===== config.mk =====
export PLATFORM = ihp-sg13g2
export DESIGN_NAME = piso_serializer
export DESIGN_NICKNAME = d
export VERILOG_FILES = /design/src/rtl/piso_serializer.sv
export SDC_FILE = /design/constraint.sdc
export NUM_CORES = 1
export LEC_CHECK = 0
export BUFFER_PORTS_ARGS = -buffer_cell sg13g2_buf_2
export CORE_MARGIN = 30
export CORE_UTILIZATION = 35
export DETAILED_ROUTE_END_ITERATION = 10
export GPL_ROUTABILITY_DRIVEN = 0
export HOLD_SLACK_MARGIN = 0.05
export PLACE_DENSITY = 0.59
export SLEW_MARGIN = 0
export SYNTH_ARGS = -nofsm -noshare
export SYNTH_HDL_FRONTEND = slang
export SYNTH_SLANG_ARGS = --single-unit
export TNS_END_PERCENT = 10

===== constraint.sdc =====
create_clock -name clk -period 2.95 [get_ports clk]
set_clock_uncertainty 0.2 [all_clocks]
set_input_delay 0.295 -clock clk [delete_from_list [all_inputs] [get_ports clk]]
set_output_delay 0.295 -clock clk [all_outputs]
set_load 0.05 [all_outputs]

===== src/rtl/piso_serializer.sv =====
// piso_serializer: valid/ready parallel-in serial-out shifter with EN-gated advance.
// Optional even-parity trailer bit when PISO_PARITY_EN is defined.
module piso_serializer #(
    parameter int W = 8
) (
    input  logic         clk,
    input  logic         rst_n,
    input  logic [W-1:0] d,
    input  logic         load_v,
    output logic         load_r,
    input  logic         dir,
    input  logic         en,
    output logic         so,
    output logic         so_v,
    output logic         done
);
    localparam int CW = $clog2(W);
    localparam logic [CW-1:0] LAST = CW'(W - 1);
`ifdef PISO_PARITY_EN
    localparam bit PARITY = 1'b1;
`else
    localparam bit PARITY = 1'b0;
`endif

    typedef enum logic [1:0] {IDLE, SHIFT, PAR} state_t;
    localparam state_t AFTER_SHIFT = PARITY ? PAR : IDLE;

    state_t state, state_nxt;
    logic [W-1:0] sreg;
    logic [CW-1:0] cnt;
    logic order, par, accept, step, last;
    logic so_nxt, so_v_nxt, done_nxt;

    assign load_r = state == IDLE;
    assign accept = load_v && load_r;
    assign step   = en && state == SHIFT;
    assign last   = cnt == LAST;

    always_ff @(posedge clk or negedge rst_n) begin
        if (!rst_n) state <= IDLE;
        else state <= state_nxt;
    end

    always_comb begin
        state_nxt = state;
        case (state)
            IDLE:    state_nxt = load_v ? SHIFT : IDLE;
            SHIFT:   state_nxt = (en && last) ? AFTER_SHIFT : SHIFT;
            PAR:     state_nxt = en ? IDLE : PAR;
            default: state_nxt = IDLE;
        endcase
    end

    // SO is precomputed for the next cycle so it leaves a flop, never the mux.
    always_comb begin
        so_v_nxt = state_nxt != IDLE;
        done_nxt = state != IDLE && state_nxt == IDLE;
        so_nxt   = state_nxt == IDLE ? 1'b0 :
                   accept            ? (dir ? d[0] : d[W-1]) :
                   state_nxt == PAR  ? par :
                   !step             ? so :
                   (order ? sreg[1] : sreg[W-2]);
    end

    always_ff @(posedge clk or negedge rst_n) begin
        if (!rst_n) begin
            sreg  <= '0;
            cnt   <= '0;
            order <= 1'b0;
            par   <= 1'b0;
            so    <= 1'b0;
            so_v  <= 1'b0;
            done  <= 1'b0;
        end else begin
            so   <= so_nxt;
            so_v <= so_v_nxt;
            done <= done_nxt;
            if (accept) begin
                sreg  <= d;
                order <= dir;
                par   <= ^d;
                cnt   <= '0;
            end else if (step) begin
                sreg <= order ? sreg >> 1 : sreg << 1;
                if (!last) cnt <= cnt + 1'b1;
            end
        end
    end
endmodule


==> impl_metrics.py, run 1 <==
metrics = {
    "placement": {
        "portBuffers": 16,
        "dp_hpwl_mm": 2.482,
        "place_inst": 109,
    },
    "timing": {
        "setup-tns-final_ps": 0,
        "max-slew-margin-rel": 0.9103,
        "drv_fanout": 0,
        "slew_viol_final": 0,
        "grt_setup_unrepaired": "false",
        "post-route-min-period_ps": 1394,
        "fmaxAchievable_ghz": 0.7175,
        "post-route-period-util": 0.4725,
        "fin_hold_viols": 0,
        "timing.final.setup_violations": 0,
        "worst_slew_pin_slew_ps": 225.0,
    },
    "floorplanning": {
        "well_tap_count": 0,
        "die_y_um": 132.6,
        "die-width_um": 132.6,
        "num_rows": 19,
        "die_area_mm2": 0.01758,
        "ios": 17,
        "start_util": 0.3565,
        "core_area_mm2": 0.005171,
    },
    "setup_path": {
        "timing.reg2reg.worst_path_depth": 5,
        "worstPathCellList": "buf_1 > nand2b_1 > a21oi_1 > buf_1 > mux2_1",
        "worst_path_dominant_cell_family": "buffers and inverters",
        "endpoint_of_the_worst_slack_reg_to_reg_timing_path": "sreg[7]",
        "worst_r2r_startpoint": "state[0]",
        "setup_slack_of_the_most_critical_reg_to_reg_path_ps": 1560,
        "cp_num_cells": 5,
        "timing.critical_path.mode_cell": "sg13g2_buf_1",
        "worst-endpoint-required_ps": 2820,
        "timing.critical_path.slowest_cell_delay_ps": 250,
        "timing.critical_path.buf_inv": 2,
        "timing.critical_path.from_type": "register",
        "worst_path_max_delay_cell": "sg13g2_buf_1",
        "worst_setup_path_end_kind": "register",
        "critPathLaunch": "state[0]",
        "largest_fanout_on_the_critical_path": 8,
        "crit_path_end": "sreg[7]",
        "critical_path_class": "register to register",
        "critical_path_arrival_ps": 1260,
    },
    "global_routing": {
        "grt_usage": 0.02556,
        "grt_max_degree": 9,
        "grt_pass1_vias": 789,
        "globalRoute.totalOverflow": 0,
        "antenna_found_initial": 0,
        "grt_first_pass_wirelength_mm": 4.824,
    },
    "synthesis": {
        "post_synth_inst_count": 92,
        "ys_dominant_reg_cell": "sg13g2_dfrbpq_1",
        "ys_seq_elements": 18,
        "synthDominantCellAreaShare": 0.4784,
        "synthDominantAreaCellType": "sg13g2_dfrbpq_1",
        "synth_nets": 105,
        "yosysWarningCount": 1,
        "syn_area_per_cell_um2": 20.04,
        "post_synthesis_cell_area_mm2": 0.001843,
        "sequential_area_share_after_synthesis": 0.4784,
        "synthTopCellsByArea": "sg13g2_dfrbpq_1, sg13g2_mux2_1, sg13g2_xnor2_1, sg13g2_a21oi_1, sg13g2_buf_16",
        "yosysUniqueCellTypes": 22,
    },
    "detailed_routing": {
        "route.vias.total": 688,
        "drt_first_iter_violations": 22,
        "drt_pre_antenna_iters": 4,
        "drc": 0,
        "route.antenna.remaining_nets": 0,
        "routedWlPerCell_um": 26.58,
        "routed_wirelength_mm": 3.083,
        "route.detailed.vias_per_inst": 5.931,
    },
    "clock_tree": {
        "cts_repair_resize_count": 0,
        "worstSkewPairLatency_ps": 180,
        "cts_tree": "done",
        "clock_path_buffers": 2,
        "cts_sinks": 18,
        "number_of_hold_buffers_added_after_cts": 0,
        "ctsRootBufferMaster": "sg13g2_buf_4",
        "cts.htree.levels": 2,
        "cts_post_setup_buffers_inserted": 0,
        "clkSlewWorstSetupHoldPaths_ps": 40,
        "total_cts_buffers": 5,
    },
    "layout": {
        "fin_nets": 129,
        "layout.cells.non_filler": 116,
        "layout-drive-gt1-share": 0.1983,
        "antenna_cells": 0,
        "layout-area-overhead-vs-synth_pct": 10.24,
    },
    "min_path": {
        "hp-class": "register to register",
    },
    "run_status": {
        "status": "completed",
    },
    "power": {
        "vdd_ir_drop_max_mv": 2.240,
        "p_leak_nw": 203.4,
        "power_density_mw_per_mm2": 486.3,
    },
    "flow_run": {
        "drv_cap": 0,
    },
}
metal layers:
layer   vias to the layer above  routed length, µm  track usage
Metal1                      389                  -            -
Metal2                      297               1473      0.05311
Metal3                        2               1605      0.04928
Metal4                        0                  3            0
Metal5                        -                  0            0
cells in the mapped netlist, types with 2 or more instances:
cell and count:
sg13g2_o21ai_1 5, sg13g2_and4_1 2, sg13g2_nand2b_1 3, sg13g2_mux2_1 23, sg13g2_nand3_1 3, sg13g2_xnor2_1 7, sg13g2_inv_1 3, sg13g2_or2_1 2
sg13g2_nor3_1 3, sg13g2_nor2_1 2, sg13g2_a21oi_1 6, sg13g2_nand2_1 5, sg13g2_a221oi_1 2, sg13g2_dfrbpq_1 18
registers in the layout, summed over array words and instances, names as in the netlist:
signal / cells
cnt: 3
done: 1
order: 1
par: 1
so: 1
so_v: 1
sreg: 8
state: 2
placed cells by master (no fill, tap or decap), drive strengths merged, types with 5 or more instances in the layout:
master and count:
buf 26, mux2 23, dfrbpq 18, xnor2 7
a21oi 6, nand2 6, inv 5, o21ai 5
power by group:
| part | internal [mW] | switching, mW |
|---|---|---|
| clock network | 0.0641 | 0.0533 |
| registers | 0.476 | 0.0472 |
| logic | 0.184 | 0.163 |
| total | 0.724 | 0.264 |
metrics by stage:
| stage | hold slack [ps] | power, mW | util | worst slack (ps) | instance area [µm²] |
|---|---|---|---|---|---|
| 2_1_floorplan | 62.96 | 0.8288 | - | 1657 | 1843 |
| 3_3_place_gp | 74.98 | 0.8767 | 0.3768 | 1530 | 1949 |
| 3_5_place_dp | 81.58 | 0.8792 | 0.3768 | 1510 | 1949 |
| 4_1_cts | 93.79 | 1.000 | 0.3930 | 1545 | 2032 |
| 5_1_grt | 99.02 | 1.045 | 0.3930 | 1461 | 2032 |
| 6_report | 88.85 | 0.9882 | 0.3930 | 1556 | 2032 |
layout make-up:
type,instances,area [µm²]
timing repair buffer,21,181.4
clock buffer,5,72.58
inverter,3,16.33
multi-input combinational,67,869.1
sequential,18,881.8
fill,335,3139
clock inverter,2,10.89
cells by family after synthesis:
logic type             share of synthesized area
multiplexers                              0.2264
buffers and inverters                    0.05020
AND/OR/NAND/NOR                           0.1142
XOR/XNOR                                 0.05512
flip-flops                                0.4784
AO/OA/AOI/OAI                            0.07577
how the worst min path moves through the flow:
stage,from,endpoint,depth (start not counted),slack (ps)
6_report,state[0],state[0],1,90
5_1_grt,rst_n,sreg[0],1,100
4_1_cts,so,so,2,90
3_5_place_dp,state[0],state[0],1,80
3_3_place_gp,so,so,2,70
2_1_floorplan,par,par,2,60
No activity file was read; power rests on OpenSTA's default activity.
==> inputs of run 2 (changes only) <==
Clock period 2.95 ns to 1.4 ns, I/O delays scaled along.
==> impl_metrics.py, run 2 (synthesis gave the netlist of run 1 again) <==
metrics = {
    "flow_run": {
        "drv_cap": 0,
    },
    "timing": {
        "timing.final.setup_violations": 0,
        "final.setup.worst_slack_ps": 110.6,
        "fmaxAchievable_ghz": 0.7755,
        "hold-worst-slack_ps": 54.26,
        "drv_fanout": 0,
        "post-route-min-period_ps": 1289,
        "slew_viol_final": 0,
        "grt_setup_unrepaired": "false",
        "post-route-period-util": 0.9210,
        "worst_slew_pin_slew_ps": 238.1,
        "setup-tns-final_ps": 0,
        "fin_hold_viols": 0,
        "max-slew-margin-rel": 0.9050,
    },
    "placement": {
        "portBuffers": 16,
        "dp_hpwl_mm": 2.500,
        "dpl_worst_slack_ps": 180.7,
        "place_inst": 110,
    },
    "clock_tree": {
        "cts_sinks": 18,
        "cts_tree": "done",
        "ctsRootBufferMaster": "sg13g2_buf_4",
        "clock_path_buffers": 2,
        "total_cts_buffers": 5,
        "worstSkewPairLatency_ps": 190,
        "clkSlewWorstSetupHoldPaths_ps": 40,
        "cts.htree.levels": 2,
    },
    "floorplanning": {
        "ios": 17,
        "die_area_mm2": 0.01758,
        "die-width_um": 132.6,
        "die_y_um": 132.6,
        "core_area_mm2": 0.005171,
        "well_tap_count": 0,
        "start_util": 0.3565,
        "num_rows": 19,
    },
    "global_routing": {
        "grt_first_pass_wirelength_mm": 4.946,
        "grt_usage": 0.02568,
        "antenna_found_initial": 0,
        "grt_max_degree": 9,
        "grt_pass1_vias": 785,
        "globalRoute.totalOverflow": 0,
    },
    "run_status": {
        "status": "completed",
    },
    "power": {
        "p_leak_nw": 199.3,
        "power_density_mw_per_mm2": 979.7,
        "cell_internal_pwr_mw": 1.542,
        "power.share.combinational": 0.352,
        "power_switching_share": 0.2695,
        "vdd_ir_drop_max_mv": 5.144,
        "power_switching_mw": 0.5690,
        "pwr-share-clk": 0.119,
        "seq_power_share": 0.529,
    },
    "setup_path": {
        "critical_path_arrival_ps": 1140,
        "worst-endpoint-required_ps": 1250,
        "worst_setup_path_end_kind": "register",
        "critical_path_class": "input port to register",
        "largest_fanout_on_the_critical_path": 5,
        "timing.critical_path.from_type": "input port",
    },
    "detailed_routing": {
        "route.vias.total": 728,
        "drc": 0,
        "routed_wirelength_mm": 3.220,
        "route.detailed.vias_per_inst": 5.871,
        "routedWlPerCell_um": 25.97,
        "route.antenna.remaining_nets": 0,
        "drt_first_iter_violations": 24,
        "drt_pre_antenna_iters": 4,
    },
    "layout": {
        "layout-drive-gt1-share": 0.1935,
        "largest_registers_ranked_by_flip_flop_count": "sreg x8, cnt x3, state x2",
        "final_cell_mix": "sg13g2_mux2_1, sg13g2_dfrbpq_1, sg13g2_buf_2, sg13g2_xnor2_1, sg13g2_dlygate4sd3_1",
        "layout-area-overhead-vs-synth_pct": 16.93,
        "largest_register": "sreg",
        "fillerInstances": 325,
        "total_area_of_multi_input_combinational_cells_um2": 869.1,
        "flip_flop_count_of_the_largest_register_all_copies_and_words_added": 8,
        "layout.cells.non_filler": 124,
        "layout.area.seq_um2": 881.8,
        "fin_nets": 137,
        "finish.utilization": 0.4168,
        "antenna_cells": 0,
        "layout.cells.most_common": "sg13g2_mux2_1",
    },
    "min_path": {
        "hp-class": "input port to register",
    },
}
[run 2: cell types whose count changed in the layout (fill, tap and decap cells not counted), sizes merged]
| cell | previous run | this run |
|---|---|---|
| dlygate4sd3 | 0 | 7 |
| buf | 26 | 27 |
[run 2: worst max-delay path, cell delays in order]
cell and delay [ps]:
sg13g2_dlygate4sd3_1 360, sg13g2_buf_2 90, sg13g2_and4_1 110, sg13g2_a221oi_1 240, sg13g2_nand2b_1 100, sg13g2_o21ai_1 100
[run 2: final timing paths]
check | startpoint | endpoint | slack (ps) | depth (start not counted)
max reg2reg | state[1] | so | 200 | 4
max | en | so | 110 | 6
min in group asynchronous | rst_n | sreg[0] | 320 | 2
min | d[2] | sreg[2] | 50 | 3
max in group asynchronous | rst_n | cnt[0] | 380 | 3
min reg2reg | par | par | 100 | 2
[run 2: metrics by stage]
step	area [µm²]	power, mW
finish	2156	2.112
global route	2156	2.214
CTS	2154	2.127
detailed placement	1956	1.860
global placement	1956	1.846
floorplan	1843	1.746
[run 2: layout make-up]
cell class / instances / area share
Clock buffer: 5 / 0.03367
Clock inverter: 2 / 0.005050
Inverter: 3 / 0.007576
Multi-Input combinational cell: 67 / 0.4032
Sequential cell: 18 / 0.4091
Timing Repair Buffer: 29 / 0.1414
[run 2: what timing repair did]
action,CTS,global route
gates resized for setup,0,1
hold buffers,7,0
setup buffers,0,0
hold endpoints to repair,10,0
setup endpoints to repair,0,8
[run 2: layer usage]
metal	wire, µm	track usage	vias to the layer above
Metal4	11	0	0
Metal3	1660	0.04747	3
Metal5	0	0	-
Metal2	1548	0.05599	319
Metal1	-	-	406
[run 2: power by group through the flow]
stage	Sequential (mW)	Clock [mW]	Combinational, mW
floorplan	1.14	0	0.601
global placement	1.12	0	0.722
detailed placement	1.13	0	0.733
CTS	1.12	0.257	0.748
global route	1.14	0.271	0.804
finish	1.12	0.251	0.743
